==> src/rtl/exp2_highacc.sv <==
// Fixed-point base-2 antilog: 4.8 unsigned log code in, 16.8 linear value out.
// Three-stage pipeline (table lookup, interpolation, shift/round/clamp) with clock-enable stall.
module exp2_highacc #(
  parameter int LUT_BITS    = 6,
  parameter int INTERP_BITS = 2
) (
  input  logic        clk,
  input  logic        reset_n,
  input  logic        ce,
  input  logic        in_valid,
  input  logic [11:0] DIN_LOG,
  output logic        out_valid,
  output logic [23:0] DOUT_LIN
);

  localparam int FRAC_BITS = LUT_BITS + INTERP_BITS;
  localparam int INT_BITS  = 12 - FRAC_BITS;
  localparam int MANT_W    = 17;
  localparam int PROD_W    = MANT_W + INTERP_BITS;
  localparam int SHIFT_W   = 32;

  // Mantissa table in 1.15 format: round(32768 * 2^(k/64)), k = 0..64.
  function automatic logic [MANT_W-1:0] mant_lut(input logic [6:0] k);
    logic [MANT_W-1:0] m;
    m = 17'd65536;
    case (k)
      7'd0:  m = 17'd32768;  7'd1:  m = 17'd33125;  7'd2:  m = 17'd33486;  7'd3:  m = 17'd33850;
      7'd4:  m = 17'd34219;  7'd5:  m = 17'd34591;  7'd6:  m = 17'd34968;  7'd7:  m = 17'd35349;
      7'd8:  m = 17'd35734;  7'd9:  m = 17'd36123;  7'd10: m = 17'd36516;  7'd11: m = 17'd36914;
      7'd12: m = 17'd37316;  7'd13: m = 17'd37722;  7'd14: m = 17'd38133;  7'd15: m = 17'd38548;
      7'd16: m = 17'd38968;  7'd17: m = 17'd39392;  7'd18: m = 17'd39821;  7'd19: m = 17'd40255;
      7'd20: m = 17'd40693;  7'd21: m = 17'd41136;  7'd22: m = 17'd41584;  7'd23: m = 17'd42037;
      7'd24: m = 17'd42495;  7'd25: m = 17'd42958;  7'd26: m = 17'd43425;  7'd27: m = 17'd43898;
      7'd28: m = 17'd44376;  7'd29: m = 17'd44859;  7'd30: m = 17'd45348;  7'd31: m = 17'd45842;
      7'd32: m = 17'd46341;  7'd33: m = 17'd46846;  7'd34: m = 17'd47356;  7'd35: m = 17'd47871;
      7'd36: m = 17'd48393;  7'd37: m = 17'd48920;  7'd38: m = 17'd49452;  7'd39: m = 17'd49991;
      7'd40: m = 17'd50535;  7'd41: m = 17'd51085;  7'd42: m = 17'd51642;  7'd43: m = 17'd52204;
      7'd44: m = 17'd52773;  7'd45: m = 17'd53347;  7'd46: m = 17'd53928;  7'd47: m = 17'd54515;
      7'd48: m = 17'd55109;  7'd49: m = 17'd55709;  7'd50: m = 17'd56316;  7'd51: m = 17'd56929;
      7'd52: m = 17'd57549;  7'd53: m = 17'd58176;  7'd54: m = 17'd58809;  7'd55: m = 17'd59449;
      7'd56: m = 17'd60097;  7'd57: m = 17'd60751;  7'd58: m = 17'd61413;  7'd59: m = 17'd62081;
      7'd60: m = 17'd62757;  7'd61: m = 17'd63441;  7'd62: m = 17'd64132;  7'd63: m = 17'd64830;
      7'd64: m = 17'd65536;
      default: m = 17'd65536;
    endcase
    return m;
  endfunction

  // Stage 1: split the code and fetch both interpolation endpoints.
  logic                   s1_valid_q;
  logic [INT_BITS-1:0]    s1_int_q,  s1_int_d;
  logic [INTERP_BITS-1:0] s1_frac_q, s1_frac_d;
  logic [MANT_W-1:0]      s1_a_q,    s1_a_d;
  logic [MANT_W-1:0]      s1_b_q,    s1_b_d;

  // Stage 2: interpolated mantissa.
  logic                   s2_valid_q;
  logic [INT_BITS-1:0]    s2_int_q;
  logic [MANT_W-1:0]      s2_mant_q, s2_mant_d;

  // Stage 3: scaled, rounded, clamped output.
  logic                   s3_valid_q;
  logic [23:0]            s3_lin_q,  s3_lin_d;

  logic [LUT_BITS-1:0]    idx;
  logic [PROD_W-1:0]      delta_prod;
  logic [SHIFT_W-1:0]     shifted;
  logic [SHIFT_W:0]       rounded;

  always_comb begin
    idx       = DIN_LOG[FRAC_BITS-1:INTERP_BITS];
    s1_int_d  = DIN_LOG[11:FRAC_BITS];
    s1_frac_d = DIN_LOG[INTERP_BITS-1:0];
    s1_a_d    = mant_lut({1'b0, idx});
    s1_b_d    = mant_lut({1'b0, idx} + 7'd1);
  end

  // Table is increasing, so b - a never underflows; the shift truncates.
  always_comb begin
    delta_prod = PROD_W'(s1_b_q - s1_a_q) * PROD_W'(s1_frac_q);
    s2_mant_d  = MANT_W'(PROD_W'(s1_a_q) + (delta_prod >> INTERP_BITS));
  end

  // Adding half of the 2^-8 LSB before the shift gives round-half-up.
  always_comb begin
    shifted  = SHIFT_W'(s2_mant_q) << s2_int_q;
    rounded  = ((SHIFT_W + 1)'(shifted) + 33'd64) >> 7;
    s3_lin_d = (|rounded[SHIFT_W:24]) ? 24'hFF_FFFF : rounded[23:0];
  end

  // NOTE: every pipeline register, data included, is cleared by reset so the
  // outputs read a defined zero; all state updates use non-blocking assignments.
  always_ff @(posedge clk or negedge reset_n) begin
    if (!reset_n) begin
      s1_valid_q <= 1'b0;
      s1_int_q   <= '0;
      s1_frac_q  <= '0;
      s1_a_q     <= '0;
      s1_b_q     <= '0;
      s2_valid_q <= 1'b0;
      s2_int_q   <= '0;
      s2_mant_q  <= '0;
      s3_valid_q <= 1'b0;
      s3_lin_q   <= '0;
    end else if (ce) begin
      s1_valid_q <= in_valid;
      s1_int_q   <= s1_int_d;
      s1_frac_q  <= s1_frac_d;
      s1_a_q     <= s1_a_d;
      s1_b_q     <= s1_b_d;
      s2_valid_q <= s1_valid_q;
      s2_int_q   <= s1_int_q;
      s2_mant_q  <= s2_mant_d;
      s3_valid_q <= s2_valid_q;
      s3_lin_q   <= s3_lin_d;
    end
  end

  assign out_valid = s3_valid_q;
  assign DOUT_LIN  = s3_lin_q;

endmodule

==> config.mk <==
export PLATFORM = asap7
export DESIGN_NAME = exp2_highacc
export DESIGN_NICKNAME = d
export VERILOG_FILES = /design/src/rtl/exp2_highacc.sv
export SDC_FILE = /design/constraint.sdc
export NUM_CORES = 1
export LEC_CHECK = 0
export ABC_AREA = 1
export BUFFER_PORTS_ARGS = -buffer_cell BUFx3_ASAP7_75t_R
export CAP_MARGIN = 15
export CORE_UTILIZATION = 50
export CORNER = WC
export DETAILED_ROUTE_END_ITERATION = 16
export MAX_ROUTING_LAYER = M5
export PLACE_DENSITY_LB_ADDON = 0.05
export REMOVE_ABC_BUFFERS = 1
export SETUP_SLACK_MARGIN = 30.0
export SYNTH_ARGS = -nofsm -noshare
export SYNTH_HDL_FRONTEND = slang
export SYNTH_SLANG_ARGS = --single-unit
==> constraint.sdc <==
# times in ps, capacitances in fF
create_clock -name clk -period 1240 [get_ports clk]
set_input_delay 248 -clock clk [delete_from_list [all_inputs] [get_ports clk]]
set_output_delay 248 -clock clk [all_outputs]
set_load 5 [all_outputs]
==> results.py, run 1 <==
metrics = {
    "outcome": {
        "status": "completed",
    },
    "floorplan": {
        "core_um2": 331,
        "fp.dieW_um": 20.4,
        "die_y_um": 20.4,
        "initial_core_util": 0.509,
        "fp.dieArea_um2": 415,
        "io-pin-count": 41,
        "rows": 67,
    },
    "sta": {
        "fin_crit_sh": 0.834,
        "finClkSkew_ps": 10.7,
        "min_period_ps": 1034,
        "max_freq_mhz": 967,
        "hold-worst-slack_ps": 82.1,
        "finalSetupTns_ps": 0,
        "hold_viol_final": 0,
        "grt_setup_unrepaired": "false",
        "setup_violations": 0,
        "slew_viol_final": 0,
        "worstMarginPinSlew_ps": 246,
        "slew_headroom": 0.232,
    },
    "route": {
        "vias_per_cell": 7.34,
        "postRouteWirelength_um": 3730,
        "num_vias": 12763,
        "wire_per_inst_um": 2.15,
        "dr_wl_m4_um": 227,
        "drc": 0,
        "dr.pass1.iters": 4,
        "route.m3.wl_um": 2000,
        "drt_iter0_drc": 331,
        "ant_nets": 0,
        "wl_m2_um": 1430,
    },
    "synthesis": {
        "yosys.area.top_type_share": 0.196,
        "ys.flop_type": "DFFASRHQNx1",
        "synth_top_cell_by_area": "DFFASRHQNx1",
        "synthArstFlopShare": 1.00,
        "yosysMostFrequentCell": "INVx1",
        "synth.area.top_cells": "DFFASRHQNx1 (20%), NOR2x1 (11%), AO21x1 (8.7%), NAND2x1 (7.8%), AOI21x1 (7.4%)",
        "synth_commonest_cells": "INVx1 (210), NOR2x1 (203), AO21x1 (168)",
        "synthXorXnorAreaFrac": 0.0789,
        "netlist_instances": 1523,
        "synth_fa_ha_area_frac": 0.00242,
        "synth_compound_area_frac": 0.335,
        "synth_area_um2": 169,
        "ys_warn_count": 2,
        "synth_comb_area_leader": "compound AO/OA/AOI/OAI gates",
        "yosys.area_share.simple": 0.296,
        "synth.avg_cell_area_um2": 0.111,
        "synth-seq-area-share": 0.196,
        "ys_ff_latch": 87,
        "ys_types": 41,
    },
    "cts": {
        "path_clk_slew_ps": 43,
        "cts_setup_buffers": 0,
        "cts.sinks": 87,
        "cts_root_buf": "BUFx4",
        "cts_resized": 0,
        "cts_tree": "built",
        "htreeDepth": 3,
        "cts_hold_buf": 0,
        "numCtsBuffers": 9,
        "ctsLongestPathBuffers": 2,
        "clk_latency_ps": 103,
    },
    "critical_path": {
        "cp_max_fo": 5,
        "path_class": "flop to flop",
        "cp.arrival_ps": 1099,
        "cp-start-kind": "flop",
        "end_kind": "flop",
        "crit_required_ps": 1305,
    },
    "power": {
        "power_mw": 0.467,
        "power_leakage_nw": 1650,
        "power.density_mw_per_mm2": 2640,
        "ir_drop_v": 0.000734,
    },
    "grt": {
        "first_global_vias": 11523,
        "grt_max_degree": 52,
        "grtUsageTotal": 0.144,
        "grt_first_pass_wirelength_um": 5880,
        "grt_overflow": 0,
    },
    "place": {
        "gp_congestion": 0.673,
        "port_buffers": 40,
        "dp.cells": 1723,
        "dpl.hpwl_um": 3010,
    },
    "final_layout": {
        "fill_cells": 1949,
        "drive_gt1_frac": 0.196,
        "n_antenna_cell": 0,
        "final_core_util": 0.535,
        "final_nets": 1618,
        "stdcell_count": 1738,
        "syn_to_final_growth_pct": 5.07,
    },
    "job": {
        "maxCapViolCount": 0,
    },
    "worst_hold_path": {
        "hold_path_class": "flop to flop",
    },
}
worst paths after layout:
check                      cells after the start            end         start  slack (ps)
setup / recovery                              25  s2_mant_q[15]     s1_b_q[0]         206
hold / removal                                 1   DOUT_LIN[23]  DOUT_LIN[23]          82
setup reg to reg                              25  s2_mant_q[15]     s1_b_q[0]         206
hold reg to reg                                1   DOUT_LIN[23]  DOUT_LIN[23]          82
max in group asynchronous                      2     s2_valid_q       reset_n         859
min in group asynchronous                      1     s1_a_q[10]       reset_n         173
sequential cells by signal (all words and copies together) (netlist names):
register	count
DOUT_LIN	24
out_valid	1
s1_a_q	16
s1_b_q	17
s1_frac_q	2
s1_int_q	4
s1_valid_q	1
s2_int_q	4
s2_mant_q	17
s2_valid_q	1
metal layers:
| layer | up-vias | share of wire | GRT usage |
|---|---|---|---|
| M7 | - | 0 | - |
| M6 | 0 | 0 | - |
| M5 | 0 | 0.022 | 0.0210 |
| M4 | 81 | 0.061 | 0.0118 |
| M3 | 540 | 0.53 | 0.246 |
| M2 | 7065 | 0.38 | 0.252 |
| M1 | 5077 | - | - |
layout make-up:
type | count | area (um2) | area share
clock buffers | 10 | 1.09 | 0.00617
clock inverters | 5 | 0.919 | 0.00518
inverters | 219 | 9.81 | 0.0554
multi-input cells | 1143 | 120 | 0.678
flip-flops and latches | 87 | 33.0 | 0.186
well taps | 134 | 3.91 | 0.0221
tie cells | 87 | 3.81 | 0.0215
repair buffers | 53 | 4.55 | 0.0257
cell usage in the layout, fill, tap and decap left out, drive strengths merged, types with 3 or more instances in the layout:
cell type | synthesis | routed
NAND2 | 156 | 156
INV | 219 | 222
AO21 | 169 | 169
AOI21 | 107 | 107
OAI21 | 105 | 105
OAI22 | 11 | 11
AO221 | 11 | 11
NOR2 | 205 | 205
AO32 | 8 | 8
AO22 | 6 | 6
OR4 | 4 | 4
AND3 | 37 | 37
OR2 | 3 | 3
AOI211 | 4 | 4
OA211 | 16 | 16
OR3 | 32 | 32
DFFASRHQN | 87 | 87
NAND3 | 19 | 19
XOR2 | 64 | 64
NOR3 | 6 | 6
XNOR2 | 19 | 19
AOI22 | 26 | 26
TIEHI | 1 | 87
AND2 | 77 | 77
OA21 | 47 | 47
BUF | 73 | 63
logic make-up after synthesis:
kind of cell / after synthesis
AOI/OAI and AO/OA: 515
and+or+nand+nor: 543
other: 1
DFF: 87
buffers and inverters: 292
adders and majority gates: 2
xor gates and xnor gates: 83
through the flow:
| step | worst slack (ps) | cell area, um2 |
|---|---|---|
| after floorplan | 188 | 167 |
| after global placement | 226 | 175 |
| after detailed placement | 209 | 175 |
| after CTS | 207 | 177 |
| after global routing | 152 | 177 |
| final | 206 | 177 |
critical path, cell delays in order, from the launching register on:
cell	delay, ps
DFFASRHQNx1	127
NAND2x1	45
INVx1	25
FAx1	52
INVx1	43
AOI21x1	35
OAI21x1	39
OAI21x1	49
AOI21x1	25
NAND2x1	31
AOI21x1	29
XOR2x2	74
NAND2x1	31
OAI21x1	45
INVx1	45
AOI21x1	35
OAI21x1	22
AOI21x1	41
NOR2x2	44
INVx2	24
NOR2x1	26
AOI21x1	30
INVx1	21
OAI21x1	22
NAND2x1	17
AOI21x1	18
power breakdown:
group          switching (mW)  total (mW)  internal, mW  leakage, nW
clock network          0.0258      0.0403        0.0145         26.3
logic                   0.188       0.331         0.142         1420
registers              0.0178      0.0954        0.0774          208
No activity file was read; power rests on OpenSTA's default activity.
==> inputs of run 2 (changes only) <==
==> constraint.sdc (replaced) <==
# times in ps, capacitances in fF
create_clock -name clk -period 1050 [get_ports clk]
set_input_delay 210 -clock clk [delete_from_list [all_inputs] [get_ports clk]]
set_output_delay 210 -clock clk [all_outputs]
set_load 5 [all_outputs]
==> run 2 against run 1 <==
Against the previous run: wire length up 1.2%; global-route usage up 0.20 points; first-iteration DRC count up 1.8%; total power up 20%; core utilization up 0.83 points; final area up 1.6%; largest power group unchanged.
==> results.py, run 2 (synthesis gave the netlist of run 1 again) <==
metrics = {
    "critical_path": {
        "end_kind": "flop",
        "cp_max_fo": 5,
        "crit_required_ps": 1119,
        "cp-start-kind": "flop",
        "path_class": "flop to flop",
        "crit_path_start": "s1_a_q[0]",
        "cp.arrival_ps": 1052,
        "r2r-start": "s1_a_q[0]",
    },
    "sta": {
        "hold_viol_final": 0,
        "slew_viol_final": 0,
        "max_freq_mhz": 1020,
        "fin_crit_sh": 0.936,
        "setup_violations": 0,
        "finalSetupTns_ps": 0,
        "slew_headroom": 0.323,
        "finClkSkew_ps": 8.28,
        "grt_setup_unrepaired": "false",
        "min_period_ps": 983,
        "worstMarginPinSlew_ps": 217,
    },
    "outcome": {
        "status": "completed",
    },
    "worst_hold_path": {
        "min-delay-start": "DOUT_LIN[22]",
        "hold_path_class": "flop to flop",
    },
    "power": {
        "ir_drop_v": 0.000859,
        "power_mw": 0.562,
        "power.density_mw_per_mm2": 3120,
        "power_leakage_nw": 1700,
    },
    "floorplan": {
        "initial_core_util": 0.509,
        "fp.dieArea_um2": 415,
        "fp.dieW_um": 20.4,
        "die_y_um": 20.4,
        "rows": 67,
        "io-pin-count": 41,
        "core_um2": 331,
    },
    "cts": {
        "cts_root_buf": "BUFx4",
        "cts_hold_buf": 0,
        "path_clk_slew_ps": 44,
        "htreeDepth": 3,
        "cts_tree": "built",
        "numCtsBuffers": 9,
        "ctsLongestPathBuffers": 2,
        "clk_latency_ps": 101,
        "cts.sinks": 87,
    },
    "job": {
        "maxCapViolCount": 0,
    },
    "grt": {
        "grt_overflow": 0,
        "grt_max_degree": 56,
        "grt_first_pass_wirelength_um": 5980,
        "first_global_vias": 11681,
        "grtUsageTotal": 0.146,
    },
    "route": {
        "drc": 0,
        "num_vias": 12918,
        "vias_per_cell": 7.30,
        "wl_m2_um": 1400,
        "dr_wl_m4_um": 273,
        "postRouteWirelength_um": 3780,
        "wire_per_inst_um": 2.14,
        "route.m3.wl_um": 2020,
        "drt_iter0_drc": 337,
        "dr.pass1.iters": 4,
        "ant_nets": 0,
    },
    "final_layout": {
        "seq_area_um2": 33.0,
        "most-common-layout-cells": "INVx1 (205), NOR2x1 (203), AO21x1 (167)",
        "n_antenna_cell": 0,
        "drive_gt1_frac": 0.219,
        "largest_reg_flops": 24,
        "final_common_cell": "INVx1",
        "syn_to_final_growth_pct": 6.70,
        "fill_cells": 1989,
        "final_nets": 1648,
        "multi_input_area_um2": 121,
    },
    "place": {
        "port_buffers": 40,
        "gp_congestion": 0.664,
        "dpl.hpwl_um": 3060,
    },
}
## run 2: per-stage QoR
step / std cells / setup slack [ps] / utilization / hold WS (ps) / area (um2)
floorplan: 1536 / 36.1 / - / 78.8 / 167
global placement: 1732 / 51.4 / 0.531 / 82.1 / 176
detailed placement: 1732 / 28.0 / 0.531 / 83.2 / 176
CTS: 1752 / 32.6 / 0.538 / 82.4 / 178
global route: 1769 / 27.7 / 0.543 / 84.8 / 180
finish: 1769 / 67.3 / 0.543 / 82.1 / 180
## run 2: path summary, 6_finish.rpt
path	end	slack (ps)	depth (start not counted)
worst max-delay path	s2_mant_q[13]	67	24
worst min-delay path	DOUT_LIN[22]	82	1
worst max register to register	s2_mant_q[13]	67	24
worst min register to register	DOUT_LIN[22]	82	1
max in group asynchronous	s2_int_q[1]	754	2
min in group asynchronous	s1_b_q[15]	119	1
## run 2: layer usage
metal  vias to the layer above  global-route usage  share of wire
M7                           -                   -              0
M6                           0                   -              0
M5                           0              0.0211          0.023
M4                          81              0.0160          0.072
M3                         576               0.248           0.53
M2                        7124               0.254           0.37
M1                        5137                   -              -
## run 2: cell type report
type                       count  share of cell area
multi-input combinational   1143               0.670
sequential                    87               0.183
inverter                     219              0.0548
timing repair buffer          83              0.0382
tap                          134              0.0217
tie                           87              0.0211
clock buffer                  10             0.00624
clock inverter                 6             0.00462
## run 2: critical path, stage by stage (launching register included)
cell         delay, ps
DFFASRHQNx1        101
INVx2               28
NAND2x1             28
INVx1               23
FAx1                49
INVx1               40
AOI21x1             34
OAI21x1             39
OAI21x1             53
XOR2x2              55
NAND2x1             24
XNOR2x2             68
OAI21x1             48
AOI21x1             37
XOR2x2              61
NOR2x1              26
NOR2x1              34
INVx1               28
NOR3x1              32
NAND2x1             20
NAND2x1             36
NAND2x1             25
NAND3x1             24
NAND2x1             18
AOI21x1             18
## run 2: power by group
part	total [mW]	switching, mW	internal, mW
Sequential	0.111	0.0197	0.0914
Clock	0.0497	0.0313	0.0183
Combinational	0.401	0.226	0.173
## run 2: what timing repair did
action / in CTS / in global routing
setup buffers: 4 / 17
resized for setup: 0 / 12
pin swaps: 3 / 30
endpoints found under the setup margin: 2 / 6
gates cloned: 0 / 0
==> inputs of run 3 (changes only) <==
--- a/config.mk
+++ b/config.mk
@@ -8,6 +8,7 @@
 export ABC_AREA = 1
 export BUFFER_PORTS_ARGS = -buffer_cell BUFx3_ASAP7_75t_R
 export CAP_MARGIN = 15
+export CORE_ASPECT_RATIO = 0.8
 export CORE_UTILIZATION = 50
 export CORNER = WC
 export DETAILED_ROUTE_END_ITERATION = 16
==> run 3 against run 2 <==
Against the previous run: clock skew increased by 2.0 ps; critical endpoint is now s2_mant_q[15]; final area decreased by 0.65%; largest cell class unchanged; sequential cell count unchanged; global-route usage about the same.
==> results.py, run 3 (synthesis gave the netlist of run 1 again) <==
metrics = {
    "cts": {
        "numCtsBuffers": 9,
        "cts_tree": "built",
        "ctsLongestPathBuffers": 2,
        "cts_root_buf": "BUFx4",
        "clk_latency_ps": 105,
        "path_clk_slew_ps": 54,
        "htreeDepth": 3,
        "cts.sinks": 87,
    },
    "place": {
        "gp_congestion": 0.673,
        "dp.cells": 1718,
        "pre_cts_slack_ps": 34.8,
        "post_dp_cell_area_um2": 175,
        "dpl.hpwl_um": 3050,
        "port_buffers": 40,
    },
    "critical_path": {
        "slowest_stage": "DFFASRHQNx1",
        "end_kind": "flop",
        "crit_required_ps": 1122,
        "cp.arrival_ps": 1051,
        "reg2reg_to": "s2_mant_q[15]",
        "rrSetupSlack_ps": 71,
        "r2r-start": "s1_a_q[0]",
        "path_class": "flop to flop",
        "critPathBufInv": 7,
        "cp-start-kind": "flop",
        "path_delay_family": "compound AO/OA/AOI/OAI gates",
        "slowest_delay_ps": 112,
        "cp_max_fo": 4,
        "r2r_cells": 27,
    },
    "power": {
        "power_leakage_nw": 1690,
        "ir_drop_v": 0.00151,
        "power.density_mw_per_mm2": 3140,
    },
    "floorplan": {
        "die_y_um": 18.4,
        "core_um2": 332,
        "fp.dieW_um": 22.5,
        "rows": 60,
        "io-pin-count": 41,
        "initial_core_util": 0.509,
        "fp.dieArea_um2": 415,
    },
    "route": {
        "vias_per_cell": 7.44,
        "num_vias": 12985,
        "dr.pass1.iters": 4,
        "wire_per_inst_um": 2.20,
        "drt_iter0_drc": 197,
        "postRouteWirelength_um": 3840,
        "drc": 0,
        "ant_nets": 0,
    },
    "sta": {
        "max_freq_mhz": 1020,
        "slew_headroom": 0.194,
        "slew_viol_final": 0,
        "finalSetupTns_ps": 0,
        "worstMarginPinSlew_ps": 258,
        "grt_setup_unrepaired": "false",
        "setup_ws_ps": 71.4,
        "hold_viol_final": 0,
        "finClkSkew_ps": 10.3,
        "min_period_ps": 979,
        "fin_crit_sh": 0.932,
        "setup_violations": 0,
    },
    "grt": {
        "use_m2": 0.276,
        "grtUsageTotal": 0.146,
        "grt_overflow": 0,
        "grt_use_m3": 0.230,
        "grt_first_pass_wirelength_um": 6020,
        "top_usage_layer": "M2",
        "m4_usage": 0.0212,
        "first_global_vias": 11539,
        "grt_max_degree": 63,
    },
    "worst_hold_path": {
        "hold_path_class": "flop to flop",
        "whs_path_depth": 1,
        "min-delay-start": "DOUT_LIN[23]",
        "whs_endpoint": "DOUT_LIN[23]",
    },
    "final_layout": {
        "largest_reg_flops": 24,
        "drive_gt1_frac": 0.211,
        "final_common_cell": "INVx1",
        "most-common-layout-cells": "INVx1 (206), NOR2x1 (203), AO21x1 (168)",
        "syn_to_final_growth_pct": 6.01,
        "n_antenna_cell": 0,
        "fin_area_um2": 179,
        "final_nets": 1639,
        "stdcell_count": 1746,
    },
    "outcome": {
        "status": "completed",
    },
    "job": {
        "maxCapViolCount": 0,
    },
}
run 3: repair_timing:
| item | 4_1_cts | 5_1_grt |
|---|---|---|
| endpoints found under the setup margin | 1 | 6 |
| gates resized for setup | 1 | 5 |
| hold buffers | 0 | 0 |
| setup buffers | 0 | 12 |
| pin swaps | 1 | 14 |
run 3: area by class of cell:
type / instances / area, um2
Inverter: 219 / 9.86
Tie cell: 87 / 3.81
Clock inverter: 7 / 1.31
Clock buffer: 9 / 0.919
Sequential cell: 87 / 33.0
Tap cell: 120 / 3.50
Fill cell: 1961 / 153
Timing Repair Buffer: 74 / 6.11
Multi-Input combinational cell: 1143 / 120
run 3: worst max-delay path by stage:
stage	slack [ps]	start	cells past startpoint	end
final	71	s1_a_q[0]	27	s2_mant_q[15]
after global routing	26	s1_a_q[0]	27	s2_mant_q[15]
after CTS	30	s1_a_q[0]	27	s2_mant_q[15]
after detailed placement	35	s1_a_q[0]	27	s2_mant_q[15]
after global placement	53	s1_a_q[0]	27	s2_mant_q[15]
after floorplan	36	ce	3	DOUT_LIN[0]
run 3: power by group:
group	switching, mW	internal [mW]
logic	0.226	0.170
clock network	0.0355	0.0174
registers	0.0197	0.0914
total	0.281	0.279
run 3: metal layers:
layer / vias up / routed length, um / part of all wire
M7: - / 0 / 0
M6: 0 / 0 / 0
M5: 0 / 58 / 0.015
M4: 65 / 281 / 0.073
M3: 653 / 1910 / 0.50
M2: 7147 / 1590 / 0.41
M1: 5120 / - / -
run 3: metrics by stage:
step                hold WS, ps  power [mW]   util
finish                     82.1       0.562  0.539
floorplan                  78.8       0.456      -
detailed placement         83.1       0.509  0.529
CTS                        82.2       0.562  0.536
global placement           82.7       0.507  0.529
global route               84.8       0.588  0.539
